## config.mk

```make
export PLATFORM = asap7
export DESIGN_NAME = f_fetch
export DESIGN_NICKNAME = d
export VERILOG_FILES = /design/src/rtl/f_fetch_pkg.sv /design/src/rtl/f_fetch_fd_reg.sv /design/src/rtl/f_fetch.sv
export SDC_FILE = /design/constraint.sdc
export NUM_CORES = 1
export LEC_CHECK = 0
export ABC_AREA = 1
export ABC_CLOCK_PERIOD_IN_PS = 640
export BUFFER_PORTS_ARGS = -buffer_cell BUFx2_ASAP7_75t_R
export CAP_MARGIN = 25
export CORE_MARGIN = 1.5
export CORE_UTILIZATION = 40
export CORNER = TC
export CTS_CLUSTER_DIAMETER = 8
export DETAILED_ROUTE_END_ITERATION = 10
export PLACE_DENSITY = 0.69
export RECOVER_POWER = 100
export SLEW_MARGIN = 20
export SYNTH_ARGS = -nofsm -noshare
export SYNTH_HDL_FRONTEND = slang
export SYNTH_SLANG_ARGS = --single-unit
```

## constraint.sdc

```tcl
# times in ps, capacitances in fF
create_clock -name clk -period 640 [get_ports clk]
set_clock_uncertainty 10 [all_clocks]
set_input_delay 128 -clock clk [delete_from_list [all_inputs] [get_ports clk]]
set_output_delay 128 -clock clk [all_outputs]
set_load 2 [all_outputs]
```

## src/rtl/f_fetch_pkg.sv

```systemverilog
// Constants and types shared by the fetch, decode and memory stages of the MIPS pipeline.
// The F/D payload struct keeps the pipeline-register port list compact.
package f_fetch_pkg;

    localparam logic [31:0] RESET_PC     = 32'h0000_3000;
    localparam logic [31:0] IM_BASE_ADDR = 32'h0000_3000;
    localparam int          IM_WORD_AW   = 12;
    localparam logic [31:0] NOP_INSTR    = 32'h0000_0000;

    typedef struct packed {
        logic [31:0] instr;
        logic [31:0] pc;
        logic        valid;
    } fd_t;

    // Word offset of a byte address inside instruction memory, before truncation.
    function automatic logic [31:0] im_word_offset(input logic [31:0] pc,
                                                   input logic [31:0] base);
        return (pc - base) >> 2;
    endfunction

endpackage

```

## src/rtl/f_fetch_fd_reg.sv

```systemverilog
// F/D pipeline register: captures the fetched instruction, its PC and a valid flag.
// Enable low freezes the whole register; reset (active-low, synchronous) empties it.
module f_fetch_fd_reg
    import f_fetch_pkg::*;
(
    input  logic clk,
    input  logic reset,
    input  logic en,
    input  fd_t  d,
    output fd_t  q
);

    always_ff @(posedge clk) begin
        if (!reset) begin
            q.instr <= NOP_INSTR;
            q.pc    <= 32'h0000_0000;
            q.valid <= 1'b0;
        end else if (en) begin
            q <= d;
        end
    end

endmodule

```

## src/rtl/f_fetch.sv

```systemverilog
// Fetch stage: PC register, next-PC selection with D-stage redirect (delay-slot semantics),
// instruction-memory addressing and the F/D register feeding decode.
module f_fetch
    import f_fetch_pkg::*;
#(
    parameter logic [31:0] PC_RESET = RESET_PC,
    parameter logic [31:0] IM_BASE  = IM_BASE_ADDR,
    parameter int          IM_AW    = IM_WORD_AW
) (
    input  logic             clk,
    input  logic             reset,
    input  logic             stall,
    input  logic             redir_valid,
    input  logic [31:0]      redir_pc,
    output logic [IM_AW-1:0] im_addr,
    input  logic [31:0]      im_rdata,
    output logic [31:0]      pc_f,
    output logic [31:0]      instr_d,
    output logic [31:0]      pc_d,
    output logic             valid_d,
    output logic             adel_f,
    output logic [31:0]      fetch_cnt
);

    logic [31:0] pc_next;
    fd_t         fd_in;
    fd_t         fd_out;

    // The memory address depends only on the PC register, never on stall or redirect.
    assign im_addr = IM_AW'(im_word_offset(pc_f, IM_BASE));
    assign adel_f  = (pc_f[1:0] != 2'b00) || (pc_f < IM_BASE);

    // A redirect seen in F leaves the current (delay-slot) fetch untouched.
    always_comb begin
        pc_next = pc_f + 32'd4;
        if (redir_valid) begin
            pc_next = redir_pc;
        end
    end

    always_ff @(posedge clk) begin
        if (!reset) begin
            pc_f      <= PC_RESET;
            fetch_cnt <= 32'h0000_0000;
        end else if (!stall) begin
            pc_f      <= pc_next;
            fetch_cnt <= fetch_cnt + 32'd1;
        end
    end

    // A faulting fetch still travels down as a valid nop so later stages can raise the exception.
    always_comb begin
        fd_in.instr = adel_f ? NOP_INSTR : im_rdata;
        fd_in.pc    = pc_f;
        fd_in.valid = 1'b1;
    end

    f_fetch_fd_reg u_fd_reg (
        .clk   (clk),
        .reset (reset),
        .en    (!stall),
        .d     (fd_in),
        .q     (fd_out)
    );

    assign instr_d = fd_out.instr;
    assign pc_d    = fd_out.pc;
    assign valid_d = fd_out.valid;

endmodule

```

; ---- Word-level counts from Yosys, hierarchy flattened
; Cells that the tools add are included.
[op_classes]
n_addsub = 3
n_lt_le_gt_ge = 1
muxes = 2
n_reduce_logical = 2
[op_table]
columns = op, count
row1 = $mux W32, 2
row2 = $add A32 B1 Y32 const B, 1
row3 = $add A32 B3 Y32 const B, 1
row4 = $lt A32 B14 Y1 const B, 1
row5 = $sub A14 B14 Y14 const B, 1
row6 = $reduce_bool A2 Y1, 1
row7 = $logic_or A1 B1 Y1, 1
[word_totals]
input_bits = 68
wordCells = 13
out_inout_bits = 142
ff_bits = 129

; ---- Logic depth before layout (Yosys ltp)
; Gate-level depths: netlist of run 1.
[depth]
depth_word = 3
ltp_mapped = 10
ltp_nobuf = 9

; ---- Modules after synthesis
; A second synthesis of run 1 with hierarchy kept.
[unflattened]
cells_unflattened = 1043
hier_area_um2 = 123.391
[modules_own_cells]
columns = module, seq_area_each_um2, area_per_inst_um2, instances, cells_per_inst
row1 = f_fetch, 18.662, 76.108, 1, 695
row2 = f_fetch_fd_reg, 18.954, 47.283, 1, 348

; ---- Least setup slack after synthesis of run 1
; OpenSTA, ideal clock, no wires.
[synth_path]
path_kind = register -> output
startpoint = register pc_f[12]
endpoint = output adel_f
setup_slack_ps = 263.9
path_stages_with_launch = 7
n_path_buf = 1
arrival_time_ps = 238.1
required_ps = 502.0
path_cell_list = DFFHQNx1 NOR2x1 OR3x1 NOR2x1 AOI21x1 BUFx6f INVx1
[synth_between]
elab_chain_cells = 2
[synth_rtl]
columns = element, line_no
row1 = start: declaration, f_fetch.sv:17  ; output logic [31:0] pc_f,
row2 = start signal: assignment, f_fetch.sv:46  ; pc_f <= pc_next;
row3 = $lt A32 B14 Y1, f_fetch.sv:31  ; assign adel_f = (pc_f[1:0] != 2'b00) || (pc_f < IM_BASE);
row4 = $logic_or A1 B1 Y1, f_fetch.sv:31
row5 = end: declaration, f_fetch.sv:21  ; output logic adel_f,
; Every way passes these cells.

==> run metrics, run 1 <==
status finished clean; CTS Root Cell BUFx4; Sequential cell area approximately 38 um^2; Initial Utilization 0.406; drt pass-1 iters 4; synth top area cells DFFHQNx1, AOI21x1, NAND2x1; vias per cell approximately 6.5; remaining routing DRC violations 0; cts repair resizes 0; Area Overhead vs Synth 15.5%; num ports 210; Syn Std Cell Area 115 um^2; synthesized net count 1054; M2 Wirelength about 1000 um; post-CTS setup buffers 0; share of the synthesized area in the top cell type 0.328; GRT Total Usage 0.0809; Die Y between 15 and 20 um; first-pass GRT wire length ~4000 um; cells after synthesis slightly below 1000; Startpoint Class primary input; Die ar. a little under 400 um^2; Leakage Power ~110 nW; slowest cell on the critical path INVx1; length of routed M4 wiring roughly 210 um; max cap viols 0; HPWL Detailed around 2000 um; Layout Cells excl Fill approximately 1300; Setup-failing EPs final 0; CP arrival about 580 ps; Max stage delay on crit path 149 ps; final hold vios 0; fraction of the cycle the final worst path needs 0.825; layout cell share with drive strength beyond 1 0.351; vias in the first global route 7944; RSZ-0062 raised after global routing no; Slew Limit Headroom 0.0307; CTS tree done; worst endpoint required time around 690 ps; Worst Tran Pin Value slightly above 300 ps; fin nets 1194; post-synthesis cell type count 32; PwrDens between 5000 and 6000 mW/mm^2; # rows between 60 and 70; Routed Antenna Nets 0; Hold Path Class reg -> reg; most frequent cells in the layout BUFx2, INVx1, DFFHQNx1; RD Place Congestion 0.538; Worst-Skew Late Latency 85 ps; DR WL M3 about 1300 um; global route overflow 0; largest net degree at the start of global routing 68; maximum VDD drop 0.00158 V; Buffers on Ports around 210; worst-path cell chain BUFx3 -> INVx1 -> BUFx2 -> NAND2x1 -> AND3x1; Synth Warn # 1; initial DRC count 126; Num Clock Sinks about 130; Max Clk Rate approximately 1900 MHz; Critical Path Fanout Max 50; largest area contributor in the netlist DFFHQNx1; fill cell count 1526; Pwr Total 0.676 mW; WL final approximately 2600 um; worst setup path class in -> reg; clock buffer count from CTS 17; ant diodes 0; final setup TNS 0 ps; DR vias slightly above 8000; WL per Instance roughly 2.1 um; clk slew on worst S/H paths ~17 ps; Final Hold Slack ~49 ps; post-synthesis sequential area ratio 0.328; multi-input logic area 61.9 um^2; Final Max Slew Viols 0; core area about 280 um^2; H-Tree Level Count 4; placed insts approximately 1200; Clock Path Buffers 2; Chip Width 19.9 um; fin crit period approximately 530 ps; commonest non-fill, non-tap cell in the layout BUFx2; Synth Register Bits between 100 and 150; kind of end point of the critical path register; hold buffers post-CTS 0; Avg Cell Area, Syn 0.116 um^2
[cell type report]
class | count | share of cell area
flip-flops and latches | 129 | 0.284
well taps | 124 | 0.0273
multi-input cells | 602 | 0.467
clock buffers | 23 | 0.0407
inverters | 160 | 0.0539
clock inverters | 9 | 0.00846
repair buffers | 216 | 0.119
[Yosys cell counts]
| cell type | n |
|---|---|
| BUFx2 | 80 |
| OR4x1 | 4 |
| OA211x2 | 3 |
| AOI21x1 | 91 |
| AND3x2 | 1 |
| BUFx3 | 8 |
| NAND3x1 | 21 |
| XOR2x2 | 2 |
| AND4x2 | 1 |
| BUFx6f | 5 |
| AO31x2 | 1 |
| BUFx12f | 1 |
| OR3x1 | 3 |
| AOI211x1 | 4 |
| NOR2x1 | 96 |
| OAI21x1 | 25 |
| OA21x2 | 85 |
| AND3x1 | 13 |
| NAND2x1 | 110 |
| AO221x1 | 1 |
| INVx2 | 8 |
| DFFHQNx1 | 129 |
| BUFx5 | 1 |
| INVx3 | 7 |
| OR2x2 | 6 |
| AO21x1 | 70 |
| NOR3x1 | 8 |
| NAND2x2 | 22 |
| AND4x1 | 3 |
| NOR2x2 | 11 |
| AND2x2 | 21 |
| INVx1 | 145 |
[metrics by stage]
step           utilization  instance area, um^2  setup WS [ps]
2_1_floorplan            -                  115            264
3_3_place_gp         0.448                  127            158
3_5_place_dp         0.448                  127            150
4_1_cts              0.471                  133            197
5_1_grt              0.469                  133           94.5
6_report             0.469                  133            112
[flip-flops by register name (all words and copies together), names as in the netlist]
| signal | flops |
|---|---|
| pc_f | 32 |
| u_fd_reg.q | 65 |
| fetch_cnt | 32 |
[critical path: cells and delay by family]
kind	cells	cell delay, ps
buffers and inverters	3	348
and+or+nand+nor	2	88
[cell families (layout without fill, tap and decap cells)]
| kind of cell | count (synthesis) | count (layout) | synth area share |
|---|---|---|---|
| flops | 129 | 129 | 0.328 |
| buf+inv | 255 | 408 | 0.130 |
| xor+xnor | 2 | 2 | 0.00279 |
| simple gates | 320 | 320 | 0.280 |
| compound gates | 280 | 280 | 0.259 |
[report_power, final]
part	internal, mW	leakage [nW]	total [mW]	switching, mW
Combinational	0.0480	72.3	0.109	0.0612
Sequential	0.253	28.9	0.264	0.0111
Clock	0.188	9.41	0.302	0.114
Total	0.489	111	0.676	0.186
[worst paths after layout]
check                 from             end  slack, ps  cells past startpoint
max                  stall    fetch_cnt[0]        112                      5
min          fetch_cnt[21]   fetch_cnt[21]         49                      1
max reg2reg       pc_f[12]  u_fd_reg.q[64]        298                      7
min reg2reg  fetch_cnt[21]   fetch_cnt[21]         49                      1
[per-layer routing]
metal / track usage / share of wire / vias to the layer above
M3: 0.162 / 0.48 / 432
M1: - / - / 3346
M6: 0 / 0 / 0
M2: 0.182 / 0.39 / 4331
M4: 0.0247 / 0.081 / 146
M7: 0 / 0 / -
M5: 0.0255 / 0.048 / 0
No activity file was read; power rests on OpenSTA's default activity.
==> inputs of run 2 (changes only) <==
--- a/config.mk
+++ b/config.mk
@@ -5,8 +5,8 @@
 export SDC_FILE = /design/constraint.sdc
 export NUM_CORES = 1
 export LEC_CHECK = 0
-export ABC_AREA = 1
-export ABC_CLOCK_PERIOD_IN_PS = 640
+export ABC_AREA = 0
+export ABC_CLOCK_PERIOD_IN_PS = 530
 export BUFFER_PORTS_ARGS = -buffer_cell BUFx2_ASAP7_75t_R
 export CAP_MARGIN = 25
 export CORE_MARGIN = 1.5
@@ -14,7 +14,7 @@
 export CORNER = TC
 export CTS_CLUSTER_DIAMETER = 8
 export DETAILED_ROUTE_END_ITERATION = 10
-export PLACE_DENSITY = 0.69
+export PLACE_DENSITY = 0.71
 export RECOVER_POWER = 100
 export SLEW_MARGIN = 20
 export SYNTH_ARGS = -nofsm -noshare
==> constraint.sdc (replaced) <==
# times in ps, capacitances in fF
create_clock -name clk -period 530 [get_ports clk]
set_clock_uncertainty 10 [all_clocks]
set_input_delay 106 -clock clk [delete_from_list [all_inputs] [get_ports clk]]
set_output_delay 106 -clock clk [all_outputs]
set_load 2 [all_outputs]
==> run 2 against run 1 <==
Synthesized cell count is 18% lower. Critical path depth did not move. Final area shrank 13%. First-iteration DRC count increased by 43%. Register-to-register slack worse by 130 ps. Clock-buffer cell count increased by 9. Via count fell by 9.4%.
==> run metrics, run 2 <==
Synth Warn # 1 (unchanged); first-pass GRT wire length 3500 um (-14%); Post-Place Worst Slack 138 ps (-11.6 ps); Worst Tran Pin Value 273 ps (-36.7 ps); # rows 56 (-9.7%); Syn Std Cell Area 95.8 um^2 (-17%); global route overflow 0 (unchanged); largest area contributor in the netlist DFFHQNx1; max FFs per register 65 (unchanged); vias per cell 6.94 (+6.2%); synth top area cells DFFHQNx1, BUFx2, INVx1; largest register by flop count u_fd_reg.q; asr flop ratio synth 0 (unchanged); drt pass-1 iters 4 (unchanged); Critical Path Fanout Max 10 (-80%); kind of end point of the critical path output pin; share of the synthesized area in the top cell type 0.392 (+0.0649); fin crit period ~440 ps; core area 234 um^2 (-17%); cells after synthesis 812 (-18%); WL per Instance 2.12 um (+2.1%); Setup-failing EPs final 0 (unchanged); layout cell share with drive strength beyond 1 0.430 (+0.0789); M2 Use GR 0.186 (+0.00384); Num Clock Sinks 129 (unchanged); synthesized net count 880 (-17%); RD Place Congestion 0.542 (+0.74%); WL final 2290 um (-13%); DR vias 7479 (-9.4%); fill cell count 1247 (-18%); CP arrival 321 ps (-261 ps); M4 usage 0.0302 (+0.00555); worst endpoint required time 414 ps (-280 ps); r2r setup slk 172 ps (-126 ps); remaining routing DRC violations 0 (unchanged); Max Clk Rate ~2300 MHz; CTS tree done; hold buffers post-CTS 0 (unchanged); Die Y 18.5 um (-7.3%); Initial Utilization 0.410 (+0.00461); Placed Area 108 um^2 (-15%); final hold vios 0 (unchanged); worst setup path class reg -> out; Die ar. 341 um^2 (-14%); num ports 210 (unchanged); post-CTS setup buffers 0 (unchanged); clock buffer count from CTS 17 (unchanged); Hold Path Class in -> reg; Finished Core Util 0.492 (+0.0229); slowest cell on the critical path DFFHQNx1; M3 usage 0.138 (-0.0240); post-route cell area 115 um^2 (-13%); H-Tree Level Count 4 (unchanged); Routed Antenna Nets 0 (unchanged); initial DRC count 180 (+43%); clk slew on worst S/H paths 15 ps (-2 ps); Final Hold Slack 45.1 ps (-3.69 ps); setup slack after layout 93.1 ps (-19.1 ps); Startpoint Class register; post-synthesis cell type count 30 (-6.3%); Synth Register Bits 129 (unchanged); Area Overhead vs Synth 19.8%; most common cell in the synthesized netlist INVx1; PwrDens 7080 mW/mm^2 (+39%); post-synthesis sequential area ratio 0.392 (+0.0649); Buffers on Ports 209 (unchanged); Chip Width 18.5 um (-7.3%); fin nets 1020 (-15%); GR peak layer M2; ant diodes 0 (unchanged); Clock Path Buffers 2 (unchanged); max cap viols 0 (unchanged); Max stage delay on crit path 85 ps (-64 ps); RSZ-0062 raised after global routing no; most frequent cells in the layout BUFx2, INVx1, DFFHQNx1; GRT Total Usage 0.0785 (-0.00239); status finished clean; Worst-Skew Late Latency 83 ps (-2 ps); Final Max Slew Viols 0 (unchanged); largest net degree at the start of global routing 133 (+96%); maximum VDD drop 0.00225 V (+43%); CTS Root Cell BUFx4; cts repair resizes 0 (unchanged); fraction of the cycle the final worst path needs 0.824; top cells by count, synth INVx1, DFFHQNx1, BUFx2; final setup TNS 0 ps (unchanged); HPWL Detailed 1660 um (-18%); commonest non-fill, non-tap cell in the layout BUFx2; Primary FF master, synth DFFHQNx1; Avg Cell Area, Syn 0.118 um^2 (+1.4%); Slew Limit Headroom 0.145 (+0.115); Leakage Power 107 nW (-3.1%); vias in the first global route 6737 (-15%); worst-path cell chain OA211x2 -> AND5x1 -> AOI211x1 -> INVx1 -> BUFx2; Largest regs u_fd_reg.q: 65 flops, fetch_cnt: 32 flops, pc_f: 32 flops
==> run 2: logic make-up after synthesis <==
kind of cell              count (synthesis)  share of synthesized area
xor gates and xnor gates                  8                     0.0137
buffers and inverters                   233                      0.137
and+or+nand+nor                         260                      0.247
DFF                                     129                      0.392
AOI/OAI and AO/OA                       182                      0.209
==> run 2: through the flow <==
step | instances | power, mW
after floorplan | 812 | 0.405
after global placement | 1045 | 0.431
after detailed placement | 1045 | 0.432
after CTS | 1077 | 0.817
after global routing | 1077 | 0.832
final | 1077 | 0.812
==> run 2: layout make-up <==
| cell class | instances | area, um^2 | area share |
|---|---|---|---|
| multi-input cells | 450 | 45.1 | 0.393 |
| flip-flops and latches | 129 | 37.6 | 0.328 |
| repair buffers | 216 | 15.9 | 0.139 |
| clock buffers | 32 | 6.88 | 0.0599 |
| inverters | 138 | 6.05 | 0.0527 |
| well taps | 112 | 3.27 | 0.0284 |
==> run 2: where the power goes <==
group / switching [mW] / leakage (nW) / internal [mW]
Clock: 0.120 / 10.4 / 0.269
Sequential: 0.0108 / 28.8 / 0.306
Combinational: 0.0535 / 68.1 / 0.0526
Total: 0.185 / 107 / 0.628
==> run 2: worst paths after layout <==
path,from,endpoint,depth (start not counted)
min,redir_pc[23],pc_f[23],3
max reg2reg,pc_f[5],pc_f[31],5
max,pc_f[13],adel_f,5
min reg2reg,u_fd_reg.q[0],u_fd_reg.q[0],2
==> run 2: per-layer routing <==
layer / vias up / wire (um)
M1: 2943 / -
M2: 3948 / 944
M3: 459 / 973
M4: 129 / 216
M5: 0 / 154
M6: 0 / 0
M7: - / 0
==> run 2: critical path, delay by kind of cell (launching register included) <==
family / cells / cell delay (ps)
DFF: 1 / 85
AOI/OAI and AO/OA: 2 / 67
and+or+nand+nor: 1 / 45
buffers and inverters: 2 / 39
==> inputs of run 3 (changes only) <==
--- a/config.mk
+++ b/config.mk
@@ -6,7 +6,7 @@
 export NUM_CORES = 1
 export LEC_CHECK = 0
 export ABC_AREA = 0
-export ABC_CLOCK_PERIOD_IN_PS = 530
+export ABC_CLOCK_PERIOD_IN_PS = 400
 export BUFFER_PORTS_ARGS = -buffer_cell BUFx2_ASAP7_75t_R
 export CAP_MARGIN = 25
 export CORE_MARGIN = 1.5
@@ -14,7 +14,7 @@
 export CORNER = TC
 export CTS_CLUSTER_DIAMETER = 8
 export DETAILED_ROUTE_END_ITERATION = 10
-export PLACE_DENSITY = 0.71
+export PLACE_DENSITY = 0.73
 export RECOVER_POWER = 100
 export SLEW_MARGIN = 20
 export SYNTH_ARGS = -nofsm -noshare
==> constraint.sdc (replaced) <==
# times in ps, capacitances in fF
create_clock -name clk -period 400 [get_ports clk]
set_clock_uncertainty 10 [all_clocks]
set_input_delay 80 -clock clk [delete_from_list [all_inputs] [get_ports clk]]
set_output_delay 80 -clock clk [all_outputs]
set_load 2 [all_outputs]
==> run 3 against run 2 <==
The run now ends with capacitance limit, slew limit unresolved. Clock power increased by 28%. Critical path depth increased by 1. Worst setup slack got worse by 82 ps. Final area increased by 0.24%. Register-to-register slack got worse by 130 ps. Utilization increased by 0.12 points. Sequential share of layout area decreased by 0.053 points. Sequential power increased by 32%. Flip-flop and latch count unchanged. Combinational power increased by 36%. Via count about the same. Final cell count increased by 0.37%. Critical endpoint unchanged. Largest cell class unchanged. Largest power group unchanged.
==> run metrics, run 3 (synthesized netlist as in run 2, its figures left out) <==
status complete, but fails checks; failing checks capacitance limit, slew limit; RD Place Congestion 0.539 (-0.59%); layout cell share with drive strength beyond 1 0.434 (+0.00442); global route overflow 0 (unchanged); HPWL Detailed 1640 um (-1.2%); Clock Path Buffers 2 (unchanged); Area Overhead vs Synth 20.1%; Buffers on Ports 209 (unchanged); worst-path cell chain BUFx3 -> OA211x2 -> AND5x2 -> AOI211x1 -> INVx1 -> BUFx3; Layout Cells excl Fill 1081 (+0.37%); Routed Antenna Nets 0 (unchanged); Largest regs u_fd_reg.q: 65 flops, fetch_cnt: 32 flops, pc_f: 32 flops; remaining routing DRC violations 0 (unchanged); fin nets 1025 (+0.49%); slowest cell on the critical path DFFHQNx1; Max stage delay on crit path 56 ps (-29 ps); first-pass GRT wire length 3430 um (-2.1%); Startpoint Class register; vias in the first global route 6698 (-0.58%); multi-input logic area 45.2 um^2 (+0.39%); worst setup path class reg -> out; CP dominant cell by count BUFx3; Worst-Skew Late Latency 87 ps (+3 ps); initial DRC count 199 (+11%); Num Clock Sinks 129 (unchanged); max FFs per register 65 (unchanged); Pwr Total 1.06 mW (+31%); Final Max Slew Viols 133 (+133); DR vias 7485 (+0.080%); CP arrival 299 ps (-22 ps); Worst Tran Pin Value 421 ps (+148 ps); R2R depth 5 (unchanged); H-Tree Level Count 4 (unchanged); Initial Utilization 0.410 (unchanged); Sequential cell area 37.6 um^2 (about the same); WL final 2260 um (-1.2%); # rows 56 (unchanged); setup slack after layout 11.3 ps (-81.8 ps); commonest non-fill, non-tap cell in the layout BUFx2; cell family with most CP delay buffers and inverters; core area 234 um^2 (unchanged); drt pass-1 iters 3 (-1); Max Clk Rate 2570 MHz; Hold Path Class in -> reg; Slew Limit Headroom -0.316 (-0.461); PwrDens 9230 mW/mm^2 (+30%); Setup-failing EPs final 0 (unchanged); RSZ-0062 raised after global routing yes; maximum VDD drop 0.00314 V (+39%); Die ar. 341 um^2 (unchanged); Chip Width 18.5 um (unchanged); fin crit period slightly below 400 ps; CTS tree done; fill cell count 1202 (-3.6%); fraction of the cycle the final worst path needs 0.972; most frequent cells in the layout BUFx2, INVx1, DFFHQNx1; Placed Area 108 um^2 (+0.16%); largest register by flop count u_fd_reg.q; vias per cell 6.92 (-0.29%); clk slew on worst S/H paths 15 ps (about the same); clock buffer count from CTS 17 (unchanged); Post-Place Worst Slack 37.6 ps (-101 ps); largest net degree at the start of global routing 133 (unchanged); num ports 210 (unchanged); final hold vios 0 (unchanged); max cap viols 1 (+1); worst endpoint required time 310 ps (-104 ps); CTS Root Cell BUFx4; Critical Path Fanout Max 7 (-3); Die Y 18.5 um (unchanged); GRT Total Usage 0.0770 (-0.00152); placed insts 1047 (+0.19%); WL per Instance 2.09 um (-1.6%); Crit. path cell count 6 (+1); ant diodes 0 (unchanged); Hold Crit Depth 2 (-1); Leakage Power 108 nW (+0.34%); kind of end point of the critical path output pin; Finished Core Util 0.493 (+0.00119); post-route cell area 115 um^2 (+0.24%); CP bufs+invs 3 (+1)
-- run 3: cell count changes in the layout (fill, tap and decap cells not counted), sizes merged --
cell  before  now
BUF      248  251
INV      138  139
-- run 3: area by class of cell --
| type | count | share of cell area |
|---|---|---|
| multi-input cells | 450 | 0.393 |
| well taps | 112 | 0.0284 |
| flip-flops and latches | 129 | 0.327 |
| repair buffers | 221 | 0.141 |
| clock inverters | 1 | 0.000633 |
| clock buffers | 30 | 0.0569 |
| inverters | 138 | 0.0525 |
-- run 3: path summary, 6_finish.rpt --
kind / slack, ps / to / startpoint
setup / recovery: 11 / adel_f / pc_f[13]
setup reg to reg: 41 / pc_f[25] / pc_f[2]
hold reg to reg: 58 / u_fd_reg.q[0] / u_fd_reg.q[0]
hold / removal: 16 / pc_f[1] / redir_pc[1]
-- run 3: report_power, final --
group,switching (mW),internal [mW]
combinational,0.0717,0.0719
clock,0.157,0.342
sequential,0.0139,0.405
-- run 3: through the flow --
stage	TNS, ps	hold slack, ps
final	0	16.3
after global routing	-6.82	11.1
after CTS	0	14.6
after detailed placement	0	58.0
after global placement	0	57.3
after floorplan	0	56.2
-- run 3: timing repair --
| item | in CTS | in global routing |
|---|---|---|
| setup buffers | 1 | 2 |
| hold buffers | 0 | 0 |
| pin swaps | 0 | 1 |
| endpoints found under the setup margin | 1 | 1 |
| gates resized for setup | 1 | 3 |
-- run 3: metal layers --
metal / global-route usage / vias up / routed length, um
M1: - / 2953 / -
M2: 0.178 / 3939 / 919
M3: 0.133 / 471 / 943
M4: 0.0348 / 122 / 250
M5: 0.0351 / 0 / 146
M6: 0 / 0 / 0
M7: 0 / - / 0
